**src/rtl/snake_game_sequencer_pkg.sv**
```systemverilog
// Shared definitions for the snake game sequencer: FSM states, direction
// codes and the externally visible o_State codes.
package snake_game_sequencer_pkg;

    typedef enum logic [2:0] {
        ST_IDLE,
        ST_CLEAR,
        ST_PLAY,
        ST_WAIT_BLANK,
        ST_STEP,
        ST_OVER
    } state_t;

    typedef enum logic [1:0] {
        DIR_UP    = 2'b00,
        DIR_DOWN  = 2'b01,
        DIR_LEFT  = 2'b10,
        DIR_RIGHT = 2'b11
    } dir_t;

    localparam logic [1:0] OST_IDLE  = 2'b00;
    localparam logic [1:0] OST_PLAY  = 2'b01;
    localparam logic [1:0] OST_OVER  = 2'b10;
    localparam logic [1:0] OST_CLEAR = 2'b11;

    // WAIT_BLANK and STEP are internal sub-phases of PLAY.
    function automatic logic [1:0] state_code(input state_t s);
        case (s)
            ST_IDLE:  return OST_IDLE;
            ST_CLEAR: return OST_CLEAR;
            ST_OVER:  return OST_OVER;
            default:  return OST_PLAY;
        endcase
    endfunction

    // Opposite directions differ only in the low bit.
    function automatic dir_t reverse_dir(input dir_t d);
        return dir_t'(d ^ 2'b01);
    endfunction

endpackage

```
**src/rtl/snake_dir_buffer.sv**
```systemverilog
// Button edge detection and next-direction buffer. Rising edges are
// prioritised Up > Down > Left > Right; a press that would reverse the
// committed direction is dropped and leaves the buffer unchanged.
module snake_dir_buffer
    import snake_game_sequencer_pkg::*;
(
    input  logic clk_i,
    input  logic rst_ni,
    input  logic up_i,
    input  logic down_i,
    input  logic left_i,
    input  logic right_i,
    input  dir_t cur_dir_i,
    input  logic reload_i,
    output dir_t next_dir_o,
    output logic any_rise_o
);

    logic [3:0] btn_q;
    logic [3:0] btn_d;
    logic [3:0] rise;
    logic       cand_valid;
    dir_t       cand;
    dir_t       next_dir_q;
    dir_t       next_dir_d;

    // Edge detect, priority pick and anti-reversal filter.
    always_comb begin
        btn_d      = {up_i, down_i, left_i, right_i};
        rise       = btn_d & ~btn_q;
        cand_valid = |rise;
        cand       = DIR_RIGHT;
        if (rise[3])      cand = DIR_UP;
        else if (rise[2]) cand = DIR_DOWN;
        else if (rise[1]) cand = DIR_LEFT;
        next_dir_d = next_dir_q;
        if (reload_i)
            next_dir_d = DIR_RIGHT;
        else if (cand_valid && (cand != reverse_dir(cur_dir_i)))
            next_dir_d = cand;
    end

    // Previous button levels and the buffered direction.
    always_ff @(posedge clk_i or negedge rst_ni) begin
        if (!rst_ni) begin
            btn_q      <= '0;
            next_dir_q <= DIR_RIGHT;
        end else begin
            btn_q      <= btn_d;
            next_dir_q <= next_dir_d;
        end
    end

    assign next_dir_o = next_dir_q;
    assign any_rise_o = cand_valid;

endmodule

```
**src/rtl/snake_game_sequencer.sv**
```systemverilog
// Game-level controller for the snake VGA design: IDLE/CLEAR/PLAY/OVER flow,
// tick division, vertical-blank step scheduling with a done timeout, and score.
// Optional build macro SNAKE_SPEEDUP_EN: every FOOD_PER_LVL foods the step
// divider shrinks by one (floor 1); without it the divider is fixed.
module snake_game_sequencer
    import snake_game_sequencer_pkg::*;
#(
    parameter int unsigned TICK_DIV_INIT = 4,
    parameter int unsigned STEP_TIMEOUT  = 1023,
    parameter int unsigned FOOD_PER_LVL  = 4
) (
    input  logic       i_Clk,
    input  logic       i_Rst_L,
    input  logic       i_Game_Tick,
    input  logic       i_VBlank,
    input  logic       i_Up,
    input  logic       i_Down,
    input  logic       i_Left,
    input  logic       i_Right,
    input  logic       i_Clear_Done,
    input  logic       i_Step_Done,
    input  logic       i_Collision,
    input  logic       i_Food_Eaten,
    output logic       o_Clear_Req,
    output logic       o_Step_Req,
    output logic [1:0] o_Dir,
    output logic       o_Grow,
    output logic [1:0] o_State,
    output logic [7:0] o_Score
);

    if (TICK_DIV_INIT < 1 || TICK_DIV_INIT > 15 || FOOD_PER_LVL < 1 || STEP_TIMEOUT < 2) begin : g_bad_cfg
        $error("snake_game_sequencer: parameter out of range");
    end

    localparam logic [3:0]              DIV_INIT = 4'(TICK_DIV_INIT);
    localparam int unsigned             TMR_W    = $clog2(STEP_TIMEOUT);
    localparam logic [TMR_W-1:0]        TMR_LAST = TMR_W'(STEP_TIMEOUT - 1);

    state_t           state_q;
    dir_t             dir_q;
    dir_t             next_dir;
    logic             any_rise;
    logic             game_start;
    logic             clear_req_q;
    logic             step_req_q;
    logic             grow_q;
    logic             armed_q;
    logic [7:0]       score_q;
    logic [3:0]       div_q;
    logic [TMR_W-1:0] timer_q;
    logic [3:0]       reload_now;
    logic [3:0]       reload_next;

    assign game_start = (state_q == ST_CLEAR) && i_Clear_Done;

    snake_dir_buffer u_dir_buffer (
        .clk_i      (i_Clk),
        .rst_ni     (i_Rst_L),
        .up_i       (i_Up),
        .down_i     (i_Down),
        .left_i     (i_Left),
        .right_i    (i_Right),
        .cur_dir_i  (dir_q),
        .reload_i   (game_start),
        .next_dir_o (next_dir),
        .any_rise_o (any_rise)
    );

`ifdef SNAKE_SPEEDUP_EN
    localparam int unsigned      LVL_W    = $clog2(FOOD_PER_LVL + 1);
    localparam logic [LVL_W-1:0] LVL_LAST = LVL_W'(FOOD_PER_LVL - 1);

    logic [3:0]       reload_q;
    logic [3:0]       reload_d;
    logic [LVL_W-1:0] lvl_q;
    logic [LVL_W-1:0] lvl_d;
    logic             food_step;

    // Level counter: each completed level shortens the step divider.
    always_comb begin
        food_step = (state_q == ST_STEP) && i_Step_Done && !i_Collision && i_Food_Eaten;
        reload_d  = reload_q;
        lvl_d     = lvl_q;
        if (game_start) begin
            reload_d = DIV_INIT;
            lvl_d    = '0;
        end else if (food_step) begin
            if (lvl_q == LVL_LAST) begin
                lvl_d = '0;
                if (reload_q > 4'd1) reload_d = reload_q - 4'd1;
            end else begin
                lvl_d = lvl_q + LVL_W'(1);
            end
        end
    end

    // Level and reload registers.
    always_ff @(posedge i_Clk or negedge i_Rst_L) begin
        if (!i_Rst_L) begin
            reload_q <= DIV_INIT;
            lvl_q    <= '0;
        end else begin
            reload_q <= reload_d;
            lvl_q    <= lvl_d;
        end
    end

    assign reload_now  = reload_q;
    assign reload_next = reload_d;
`else
    assign reload_now  = DIV_INIT;
    assign reload_next = DIV_INIT;
`endif

    // Game flow FSM with registered request, pulse, direction and score outputs.
    // The divider is reloaded when a step completes so a new speed level takes
    // effect on the very next step; ticks outside PLAY never reach it.
    always_ff @(posedge i_Clk or negedge i_Rst_L) begin
        if (!i_Rst_L) begin
            state_q     <= ST_IDLE;
            dir_q       <= DIR_RIGHT;
            clear_req_q <= 1'b0;
            step_req_q  <= 1'b0;
            grow_q      <= 1'b0;
            armed_q     <= 1'b0;
            score_q     <= '0;
            div_q       <= DIV_INIT;
            timer_q     <= '0;
        end else begin
            grow_q <= 1'b0;
            case (state_q)
                ST_IDLE: begin
                    if (any_rise) begin
                        state_q     <= ST_CLEAR;
                        clear_req_q <= 1'b1;
                    end
                end
                ST_CLEAR: begin
                    if (i_Clear_Done) begin
                        clear_req_q <= 1'b0;
                        state_q     <= ST_PLAY;
                        score_q     <= '0;
                        dir_q       <= DIR_RIGHT;
                        div_q       <= DIV_INIT;
                    end
                end
                ST_PLAY: begin
                    if (i_Game_Tick) begin
                        if (div_q <= 4'd1) begin
                            div_q   <= reload_now;
                            state_q <= ST_WAIT_BLANK;
                        end else begin
                            div_q <= div_q - 4'd1;
                        end
                    end
                end
                ST_WAIT_BLANK: begin
                    if (i_VBlank) begin
                        dir_q      <= next_dir;
                        step_req_q <= 1'b1;
                        timer_q    <= '0;
                        state_q    <= ST_STEP;
                    end
                end
                ST_STEP: begin
                    if (i_Step_Done) begin
                        step_req_q <= 1'b0;
                        if (i_Collision) begin
                            state_q <= ST_OVER;
                            armed_q <= 1'b0;
                        end else begin
                            state_q <= ST_PLAY;
                            div_q   <= reload_next;
                            if (i_Food_Eaten) begin
                                grow_q <= 1'b1;
                                if (score_q != 8'hFF) score_q <= score_q + 8'd1;
                            end
                        end
                    end else if (timer_q == TMR_LAST) begin
                        step_req_q <= 1'b0;
                        state_q    <= ST_OVER;
                        armed_q    <= 1'b0;
                    end else begin
                        timer_q <= timer_q + TMR_W'(1);
                    end
                end
                ST_OVER: begin
                    if (!armed_q) begin
                        if (i_Game_Tick) armed_q <= 1'b1;
                    end else if (any_rise) begin
                        state_q     <= ST_CLEAR;
                        clear_req_q <= 1'b1;
                    end
                end
                default: state_q <= ST_IDLE;
            endcase
        end
    end

    assign o_Clear_Req = clear_req_q;
    assign o_Step_Req  = step_req_q;
    assign o_Dir       = dir_q;
    assign o_Grow      = grow_q;
    assign o_State     = state_code(state_q);
    assign o_Score     = score_q;

endmodule

```
**config.mk**
```make
export PLATFORM = asap7
export DESIGN_NAME = snake_game_sequencer
export DESIGN_NICKNAME = d
export VERILOG_FILES = /design/src/rtl/snake_game_sequencer_pkg.sv /design/src/rtl/snake_dir_buffer.sv /design/src/rtl/snake_game_sequencer.sv
export SDC_FILE = /design/constraint.sdc
export NUM_CORES = 1
export LEC_CHECK = 0
export BUFFER_PORTS_ARGS = -buffer_cell BUFx2_ASAP7_75t_R
export CAP_MARGIN = 20
export CELL_PAD_IN_SITES_DETAIL_PLACEMENT = 1
export CELL_PAD_IN_SITES_GLOBAL_PLACEMENT = 2
export CORE_MARGIN = 1
export CORE_UTILIZATION = 35
export CORNER = TC
export CTS_BUF_LIST = BUFx2_ASAP7_75t_R
export DETAILED_ROUTE_END_ITERATION = 8
export GPL_ROUTABILITY_DRIVEN = 0
export GPL_TIMING_DRIVEN = 0
export PLACE_DENSITY_LB_ADDON = 0.3
export SYNTH_ARGS = -nofsm -noshare
export SYNTH_HDL_FRONTEND = slang
export SYNTH_SLANG_ARGS = --single-unit
```
**constraint.sdc**
```tcl
# times in ps, capacitances in fF
create_clock -name i_Clk -period 280 [get_ports i_Clk]
set_input_delay 56 -clock i_Clk [delete_from_list [all_inputs] [get_ports i_Clk]]
set_output_delay 56 -clock i_Clk [all_outputs]
set_load 0.5 [all_outputs]
```
Word level (Yosys, flattened, before mapping)
Cells that the tools add are included.
- flip-flop bits (word level): 37
- input bits: 12
- output and inout port bits: 15
- word-level logic and storage cells: 110
- add/subtract/negate cells: 3
- magnitude comparators: 1
- equal/unequal tests: 21
- muxes and demuxes: 52
- bitwise logic cells: 3
- reduce and logical (&&, ||, !) cells: 19
- operator list (cell ; count):
    $mux 8 ; 5
    $mux 10 ; 3
    $mux 3 ; 9
    $ne 2x2->1 const B ; 11
    $mux 4 ; 5
    $pmux 10 s2 ; 1
    $pmux 3 s6 ; 1
    $pmux 8 s2 ; 1
    $mux 1 ; 15
    $mux 2 ; 6
    $pmux 4 s3 ; 1
    $reduce_and 3->1 ; 4
    $reduce_and 6->1 ; 2
    $add 10x1->10 const B ; 1
    $eq 10x10->1 const B ; 1
    $reduce_bool 2->1 ; 5
    $add 8x1->8 const B ; 1
    $ne 8x8->1 const B ; 1
    $eq 3x2->1 const B ; 2
    $eq 3x3->1 const B ; 2
    $ne 3x3->1 const B ; 2
    $pmux 2 s3 ; 1
    $reduce_bool 3->1 ; 2
    $reduce_and 5->1 ; 1
    14 further kinds ; 16

Longest topological paths before layout
Gate-level depths: netlist (run 1).
- word-level depth: 9
- depth in mapped cells: 7

By module
From an unflattened synthesis (run 1), not the netlist that was laid out.
- cells, all modules: 224
- area, all modules: 31.303 sq um
- by module, submodules not included (module ; times used ; cells each ; area each (sq um)):
    snake_game_sequencer ; 1 ; 195 ; 26.725
    snake_dir_buffer ; 1 ; 29 ; 4.578

Worst setup path after synthesis (run 1)
Ideal clock, no wire load.
- kind: reg2reg
- from: register timer_q[8]
- to: register state_q[1]
- library setup time: 28.6 ps
- arrival: 264.4 ps
- data required time: 251.4 ps
- slack: -13.0 ps
- stages on the path, launching flop included: 6
- buffers on the path: 0
- cell sequence: DFFASRHQNx1 -> OR5x1 -> OR5x1 -> AND2x4 -> OR4x2 -> AOI22x1
- cells in the longest elaborated chain, start to end: 3
- RTL lines (what ; RTL line ; RTL):
    start: declaration ; snake_game_sequencer.sv:51 ; logic [TMR_W-1:0] timer_q;
    start signal: assignment ; snake_game_sequencer.sv:185 ; timer_q <= timer_q + TMR_W'(1);
    $eq 10x10->1 ; snake_game_sequencer.sv:180 ; end else if (timer_q == TMR_LAST) begin
    $ne 3x3->1 (no line) ; n/a ;
    $reduce_and 6->1 (no line) ; n/a ;
    end signal: assignment ; snake_game_sequencer.sv:182 ; state_q <= ST_OVER;
    end signal: assignment ; snake_game_sequencer.sv:192 ; state_q <= ST_CLEAR;
    end signal: assignment ; snake_game_sequencer.sv:196 ; default: state_q <= ST_IDLE;
    end: declaration ; snake_game_sequencer.sv:40 ; state_t state_q;
Every way passes these cells.
A chain may end at the register's enable or synchronous reset.

Worst setup path after layout (run 1)
- from: register timer_q[4]
- to: register state_q[0]
Same word-level chain as after synthesis.

==> results of run 1 <==
## layout by cell type (no fill, tap or decap), drive strengths merged
| cell | count |
|---|---|
| BUF | 73 |
| DFFASRHQN | 37 |
| TIEHI | 37 |
| INV | 28 |
| AND3 | 23 |
| OR3 | 16 |
| AO21 | 13 |
| AND2 | 13 |
| NAND2 | 10 |
| OAI21 | 9 |
| NOR2 | 9 |
| OR5 | 7 |
| AOI22 | 6 |
| OR4 | 6 |
| OAI22 | 5 |
| XOR2 | 5 |
| XNOR2 | 4 |
| AND4 | 4 |
| AOI21 | 4 |
| OR2 | 3 |
| AO22 | 2 |
| NAND3 | 2 |
| OA31 | 2 |
| OA22 | 2 |
| OA21 | 2 |
| AND5 | 1 |
| AO32 | 1 |
| AO221 | 1 |
| NOR3 | 1 |
| OA211 | 1 |
## cells in the mapped netlist
library cell,count
OR3x1,16
BUFx3,2
NOR2x1,9
TIEHIx1,1
BUFx4f,1
OR4x1,5
OA211x2,1
AO21x1,13
AND4x1,4
AND3x1,23
AND5x2,1
OR5x1,7
NAND3x1,2
INVx1,26
NOR3x1,1
OA22x2,2
AO32x1,1
AOI21x1,4
AND2x4,1
AO22x1,2
OAI21x1,9
OAI22x1,5
DFFASRHQNx1,37
OA21x2,2
OA31x2,2
AO221x1,1
AND2x2,12
NAND2x1,10
OR4x2,1
XOR2x2,5
XNOR2x2,4
BUFx2,7
AOI22x1,6
OR2x2,3
## sequential cells by signal, indices dropped and copies added, names as in the netlist
| register | cells |
|---|---|
| timer_q | 10 |
| o_Score | 8 |
| div_q | 4 |
| u_dir_buffer.btn_q | 4 |
| state_q | 3 |
| o_Dir | 2 |
| u_dir_buffer.next_dir_o | 2 |
| armed_q | 1 |
| o_Clear_Req | 1 |
| o_Grow | 1 |
| o_Step_Req | 1 |
## cell families (layout without fill, tap and decap cells)
logic type	count (synthesis)	after routing	share of synthesized area, %
xor gates and xnor gates	9	9	4.449
buffers and inverters	36	101	5.978
DFF	37	37	43.24
AOI/OAI and AO/OA	48	48	17.98
other	1	37	0.1348
and+or+nand+nor	95	95	28.22
## power breakdown
group | switching, mW | internal, mW | leakage (nW)
logic | 0.213 | 0.235 | 25.0
registers | 0.0431 | 0.193 | 5.99
clock network | 0.0546 | 0.0235 | 0.512
total | 0.311 | 0.451 | 31.5
## critical path: cells and delay by family (launching register included)
kind / cells / cell delay [ps]
compound gates: 1 / 20
flops: 1 / 68
simple gates: 4 / 178
## per-layer routing
metal	wire (µm)	part of all wire, %	global-route usage, %
M5	15	2.2	1.469
M3	367	53	14.09
M4	30	4.3	1.537
M2	279	40	14.25
M7	0	0	0
M6	0	0	0
## stage by stage
stage	cells	setup TNS, ps	setup slack (ps)	hold WS [ps]	area (µm²)
final	397	-16.50	-6.275	15.90	41.49
after global routing	397	-66.58	-12.86	12.52	41.49
after CTS	388	-33.80	-8.395	0.7102	40.47
after detailed placement	358	-259.4	-25.15	60.23	37.97
after global placement	358	-232.7	-24.63	58.66	37.97
after floorplan	262	-35.96	-12.87	29.33	34.03
## how the worst max path moves through the flow
stage	startpoint	endpoint
final	timer_q[4]	state_q[0]
after global routing	state_q[2]	o_State[0]
after CTS	timer_q[4]	state_q[0]
after detailed placement	timer_q[8]	state_q[0]
after global placement	timer_q[8]	state_q[0]
after floorplan	timer_q[8]	state_q[0]
## final cells by class
| type | instances | area share, % |
|---|---|---|
| Multi-Input combinational cell | 152 | 39.78 |
| Sequential cell | 37 | 33.80 |
| Timing Repair Buffer | 58 | 11.31 |
| Tap cell | 70 | 4.919 |
| Tie cell | 37 | 3.900 |
| Inverter | 26 | 2.811 |
| Buffer | 9 | 2.143 |
| Clock buffer | 6 | 1.054 |
| Clock inverter | 2 | 0.2811 |
## timing repair
action                                  in CTS  in global routing
gates cloned                                 0                  1
setup buffers                               19                  8
resized for setup                            4                  8
hold endpoints to repair                     3                  1
endpoints found under the setup margin      22                 19
pin swaps                                   10                 13
hold buffers                                 3                  1
==> results by group, run 1 <==
STA
  – Setup Skew: about 5.5 ps
  – Final setup vio count: 5
  – Slew @ Worst Pin: 171.9 ps
  – Final period utilization: 102.2%
  – Final slew viol count: 0
  – Worst slew margin: between 40 and 50%
  – RSZ-0062 raised after global routing: true
  – Hold Vio Cnt, Final: 0
  – Final worst setup slack: -6.275 ps
  – Fmax achieved: between 3000 and 4000 MHz
  – Minimum clock period: around 290 ps

Clock network
  – Max clock buf depth: 2
  – TritonCTS clock tree: done
  – Clock Latency Late Sink: 54 ps
  – Worst-path clk slew: 37 ps
  – Root Driver: BUFx2
  – Clock sink total: 37
  – H-tree levels: 2
  – Num CTS Buffers: 5

Setup path
  – Worst endpoint required time: roughly 310 ps
  – R2R cell count: 5
  – WP data arrival: 321 ps
  – Cell at the slowest stage of the critical path: DFFASRHQNx1
  – Worst Setup Path Type: flop to flop
  – Critical path, cell by cell: OR5x1 > OR5x1 > AND2x4 > OR4x2 > AOI22x1
  – Critical Path Max Stage Delay: approximately 68 ps
  – Reg2Reg Setup Slack: -6 ps
  – Critical R2R Launch: timer_q[4]
  – Crit Path Max Fanout: 4
  – Kind of end point of the critical path: flop
  – Critical Path Most Common Cell: OR5x1
  – Crit path launch type: flop
  – Reg-to-Reg End: state_q[0]

Route
  – DR vias/cell: a little over 6
  – DR DRC count: 0
  – Post-DRT Antenna Nets: 0
  – Vias: ~2,500
  – Total iterations of the first detailed-routing run: 3
  – Final WL: just under 700 µm
  – Drt wl/cell: 1.746 µm
  – DRT iter0 DRCs: 44

Min path
  – Hold Path End: u_dir_buffer.btn_q[0]
  – Hold path startpoint: i_Right
  – HP Class: input port to flop
  – Hold Path Depth: 2

Synthesis
  – Synth Area per Inst: 0.1435 µm²
  – Synthesized instance count: approximately 230
  – Mapped cell area: around 32 µm²
  – FF+latch count, synth: 37
  – Synth cell types: 34
  – Area leader, netlist: DFFASRHQNx1
  – Synth area leaders: DFFASRHQNx1 (43%), AND3x1 (6.2%), OR3x1 (4.3%), AO21x1 (3.5%), INVx1 (3.5%)
  – Synthesis Warnings: 1
  – Register area share after synthesis: ~43%
  – Top cell type's share of synthesized area: a little over two fifths

Final layout
  – Multi-input logic area: 16.50 µm²
  – Share of cells above drive strength 1: between 30% and 40%
  – # fillers: 617
  – ANT cells: 0
  – Synthesis-to-finish area growth: 27.91%
  – Storage cell area: 14.03 µm²
  – Final core occ: a little under half
  – Layout Nets: around 340

Global route
  – Congestion Overflow GR: 0
  – Total GRT Usage: 6.480%
  – Largest net degree at the start of global routing: 38
  – Number of global-route vias before repair: around 2,400
  – First-pass GRT wire length: between 1000 and 1500 µm

Floorplan
  – Rows: 35
  – Core area: 90.32 µm²
  – Die W: ~12 µm
  – Total die area: 135.2 µm²
  – I/O pin count: 27
  – Vert. Die Dim: 11.63 µm
  – Starting Density: a little over a third

Flow run
  – # Max-Cap Violations: 0

Pwr
  – Total Power: about 0.76 mW
  – Power per cell area: 18,380 nW/µm²
  – P_leak: about 32 nW
  – Worst-case vdd ir drop: a little over 4 mV

Run status
  – Outcome: finished with violations
  – Failing checks: negative setup slack

Placed design
  – Port-buffer cells: 26
  – Dpl hpwl: 481.9 µm
No activity file was read; power rests on OpenSTA's default activity.
==> inputs of run 2 (changes only) <==
Settings changed: SKIP_LAST_GASP set to 1.
==> results by group, run 2 (synthesized netlist as in run 1, its figures left out) <==
Run status
  – Outcome: finished with violations
  – Failing checks: negative setup slack

Setup path
  – WP data arrival: about 320 ps
  – Cell at the slowest stage of the critical path: DFFASRHQNx1
  – CP Buf/Inv Count: 0
  – Crit Path Max Fanout: 4
  – Critical Path Most Common Cell: OR5x1
  – R2R cell count: 5
  – Critical Path Max Stage Delay: ~67 ps
  – WP depth: 5
  – Crit path launch type: flop
  – Critical path's top delay family: simple AND/OR/NAND/NOR gates
  – Kind of end point of the critical path: flop
  – Critical path, cell by cell: OR5x1 > OR5x1 > AND2x4 > OR4x2 > AOI22x1
  – Worst endpoint required time: roughly 310 ps
  – Worst Setup Path Type: flop to flop

Floorplan
  – Vert. Die Dim: 11.63 µm
  – Total die area: around 140 µm²
  – Rows: 35
  – I/O pin count: 27
  – Core area: between 90 and 100 µm²
  – Die W: 11.63 µm
  – Starting Density: between 30% and 40%

STA
  – Slew @ Worst Pin: 174.0 ps
  – Fmax achieved: 3508 MHz
  – Minimum clock period: between 200 and 300 ps
  – Setup Skew: 5.213 ps
  – Final period utilization: 101.8%
  – Final slew viol count: 0
  – Final setup vio count: 5
  – Hold Vio Cnt, Final: 0
  – Final worst setup slack: -5.061 ps
  – Worst slew margin: a little under half
  – RSZ-0062 raised after global routing: true

Final layout
  – Multi-input logic area: 16.50 µm²
  – Most frequent cells in the layout: BUFx2 (41), DFFASRHQNx1 (37), TIEHIx1 (37)
  – # fillers: between 600 and 700
  – Synthesis-to-finish area growth: 27.77%
  – ANT cells: 0
  – Non-Filler Instances: slightly below 400
  – Layout Nets: between 300 and 400
  – Finished Cell Area: 41.45 µm²
  – Largest register FFs: 10
  – Share of cells above drive strength 1: between 30% and 40%
  – Commonest non-fill, non-tap cell in the layout: BUFx2
  – Storage cell area: between 10 and 15 µm²
  – Register with the most flip-flops: timer_q

Pwr
  – Power per cell area: ~18,000 nW/µm²
  – Worst-case vdd ir drop: between 4 and 5 mV
  – P_leak: between 30 and 40 nW

Global route
  – Number of global-route vias before repair: 2,405
  – Congestion Overflow GR: 0
  – Largest net degree at the start of global routing: 38
  – Total GRT Usage: around 6.5%
  – First-pass GRT wire length: between 1000 and 1500 µm

Clock network
  – Clock Latency Late Sink: about 54 ps
  – Num CTS Buffers: 5
  – Root Driver: BUFx2
  – Clock sink total: 37
  – H-tree levels: 2
  – Worst-path clk slew: approximately 37 ps
  – Max clock buf depth: 2
  – TritonCTS clock tree: done

Route
  – Drt wl/cell: 1.753 µm
  – Post-DRT Antenna Nets: 0
  – DR DRC count: 0
  – DRT iter0 DRCs: 45
  – Vias: ~2,500
  – Total iterations of the first detailed-routing run: 3
  – Final WL: 696 µm
  – DR vias/cell: a little over 6

Min path
  – HP Class: input port to flop
  – Hold Path Depth: 2

Placed design
  – Dpl cell area: ~38 µm²
  – Placed Cells: 358
  – Dpl hpwl: 481.9 µm
  – Port-buffer cells: 26

Flow run
  – # Max-Cap Violations: 0
-- run 2: changes by cell type in the layout (fill, tap and decap cells not counted) --
cell and delta:
INVx2 -1, BUFx6f -1, BUFx4f +1, INVx1 +1
-- run 2: repair_timing --
action,4_1_cts,5_1_grt
resized for setup,4,6
setup buffers,19,8
pin swaps,10,12
hold buffers,3,1
setup endpoints to repair,22,19
cloned,0,1
hold endpoints to repair,3,1
-- run 2: path summary, 6_finish.rpt --
kind | to | slack, ps | startpoint
min in group asynchronous | timer_q[8] | 27 | i_Rst_L
max reg2reg | state_q[0] | -5 | timer_q[4]
min | u_dir_buffer.btn_q[0] | 16 | i_Right
max | state_q[0] | -5 | timer_q[4]
max in group asynchronous | o_Dir[1] | 171 | i_Rst_L
min reg2reg | o_Score[7] | 59 | o_Score[7]
-- run 2: power breakdown --
group	leakage, nW	switching, mW	internal (mW)
Combinational	24.9	0.213	0.234
Clock	0.512	0.0549	0.0236
Sequential	5.99	0.0430	0.193
-- run 2: final cells by class --
cell class	count	share of cell area [%]
Multi-Input combinational cell	152	39.82
Buffer	9	2.075
Tap cell	70	4.924
Clock buffer	6	1.055
Inverter	26	2.779
Timing Repair Buffer	58	11.33
Clock inverter	2	0.2814
Tie cell	37	3.904
Sequential cell	37	33.84
-- run 2: metrics by stage --
stage               worst slack [ps]  hold WS (ps)  setup TNS (ps)  utilization [%]  total power, mW
global route                  -12.86         12.52          -81.36            45.89           0.7936
finish                        -5.061         15.68          -13.80            45.89           0.7615
global placement              -24.63         58.66          -232.7            42.03           0.6265
detailed placement            -25.15         60.23          -259.4            42.03           0.6285
floorplan                     -12.87         29.33          -35.96                -           0.5607
CTS                           -8.395        0.7102          -33.80            44.81           0.7441
-- run 2: routing by layer --
layer / track usage (%) / vias up / wire [µm]
M7: 0 / - / 0
M6: 0 / 0 / 0
M5: 1.469 / 0 / 15
M4: 1.537 / 19 / 31
M3: 14.09 / 90 / 370
M2: 14.25 / 1401 / 278
M1: - / 959 / -
==> inputs of run 3 (changes only) <==
Settings changed: GPL_TIMING_DRIVEN 0 to not set.
==> results by group, run 3 (synthesized netlist as in run 1, its figures left out) <==
Run status
  – Outcome: finished with violations
  – Failing checks: negative setup slack

Final layout
  – ANT cells: 0
  – Largest register FFs: 10
  – Synthesis-to-finish area growth: 33.75%
  – Layout Nets: approximately 350
  – Share of cells above drive strength 1: a little under two fifths
  – Most frequent cells in the layout: BUFx3 (43), DFFASRHQNx1 (37), TIEHIx1 (37)
  – Non-Filler Instances: 412
  – Register with the most flip-flops: timer_q
  – Commonest non-fill, non-tap cell in the layout: BUFx3
  – # fillers: 615

Clock network
  – TritonCTS clock tree: done
  – Clock sink total: 37
  – Root Driver: BUFx2
  – Max clock buf depth: 2
  – Clock Latency Late Sink: ~54 ps
  – Worst-path clk slew: roughly 35 ps
  – Num CTS Buffers: 5
  – H-tree levels: 2

Setup path
  – Kind of end point of the critical path: output port
  – Crit path launch type: flop
  – Worst Setup Path Type: flop to output port
  – Worst endpoint required time: roughly 220 ps
  – WP data arrival: roughly 230 ps
  – Crit Path Max Fanout: 3

Pwr
  – Switch share: 39.44%
  – Clock share of power: under 10%
  – Worst-case vdd ir drop: between 4 and 5 mV
  – NetSw: 0.3147 mW
  – P_leak: 34.57 nW
  – Combinational share of power: between 60% and 70%
  – Seq pwr share: between 20% and 30%
  – Power per cell area: between 15,000 and 20,000 nW/µm²
  – Internal power: slightly below 0.5 mW

Global route
  – Number of global-route vias before repair: about 2,500
  – Total GRT Usage: under 10%
  – Largest net degree at the start of global routing: 17
  – First-pass GRT wire length: roughly 1100 µm
  – Congestion Overflow GR: 0

STA
  – Final setup vio count: 3
  – Final worst setup slack: -7.442 ps
  – Slew @ Worst Pin: just under 80 ps
  – Worst slew margin: approximately three quarters
  – Fmax achieved: ~3500 MHz
  – Hold Vio Cnt, Final: 0
  – Minimum clock period: roughly 290 ps
  – Setup_tns: -13.41 ps
  – Final slew viol count: 0
  – Final period utilization: 102.7%
  – Setup Skew: between 5 and 6 ps
  – RSZ-0062 raised after global routing: true

Min path
  – HP Class: input port to flop

Route
  – Post-DRT Antenna Nets: 0
  – Total iterations of the first detailed-routing run: 4
  – DRT iter0 DRCs: 49
  – DR vias/cell: about 6
  – Vias: between 2,000 and 3,000
  – Final WL: 688 µm
  – Drt wl/cell: ~1.7 µm
  – DR DRC count: 0

Placed design
  – Placed Cells: between 300 and 400
  – Port-buffer cells: 26
  – Dpl hpwl: roughly 540 µm
  – Setup WS pre-CTS: -6.065 ps

Floorplan
  – Rows: 35
  – I/O pin count: 27
  – Core area: between 90 and 100 µm²
  – Starting Density: between 30% and 40%
  – Die W: about 12 µm
  – Vert. Die Dim: 11.63 µm
  – Total die area: about 140 µm²

Flow run
  – # Max-Cap Violations: 0
## run 3: layout make-up
type                            count  area (µm²)  share of cell area, %
Multi-Input combinational cell    152       16.64                  38.34
Sequential cell                    37       14.03                  32.33
Timing Repair Buffer               83       7.407                  17.07
Tap cell                           70       2.041                  4.704
Tie cell                           37       1.618                  3.730
Inverter                           26       1.166                  2.688
Clock buffer                        6      0.4374                  1.008
Clock inverter                      1     0.05832                 0.1344
## run 3: final timing paths
path | from | endpoint | slack, ps | cells after the start
hold / removal | i_Right | u_dir_buffer.btn_q[0] | 17 | 2
min in group asynchronous | i_Rst_L | timer_q[4] | 18 | 2
hold reg to reg | o_Score[7] | o_Score[7] | 59 | 1
max in group asynchronous | i_Rst_L | u_dir_buffer.next_dir_o[1] | 179 | 3
setup / recovery | state_q[0] | o_State[0] | -7 | 5
setup reg to reg | timer_q[7] | state_q[1] | -3 | 5
## run 3: metal layers
metal / track usage, % / wire [µm] / vias up
M7: 0 / 0 / -
M6: 0 / 0 / 0
M5: 1.745 / 19 / 0
M4: 1.921 / 35 / 21
M3: 13.91 / 352 / 80
M2: 14.08 / 281 / 1412
M1: - / - / 989
## run 3: worst max-delay path, stage by stage (launching register included)
cell,delay [ps]
DFFASRHQNx1,71
BUFx3,25
BUFx6f,16
XNOR2x2,35
NAND2x1,12
BUFx3,18
## run 3: timing repair
item,in CTS,in global routing
hold buffers,2,3
hold endpoints to repair,2,3
resized for setup,5,4
pin swaps,5,17
setup endpoints to repair,12,15
cloned,0,0
setup buffers,6,11
## run 3: power groups by stage
stage / Sequential [mW] / Clock, mW / Combinational, mW
detailed placement: 0.241 / 0 / 0.445
CTS: 0.237 / 0.0751 / 0.473
finish: 0.234 / 0.0735 / 0.490
global route: 0.238 / 0.0800 / 0.516
global placement: 0.241 / 0 / 0.442
floorplan: 0.244 / 0 / 0.317
## run 3: metrics by stage
step                area (µm²)  total power, mW  utilization [%]  hold WS (ps)
floorplan                34.03           0.5607                -         29.33
global placement         40.84           0.6824            45.21         59.19
detailed placement       40.84           0.6867            45.21         59.94
CTS                      42.22           0.7846            46.75        0.1709
global route             43.39           0.8334            48.04         11.47
finish                   43.39           0.7979            48.04         16.87
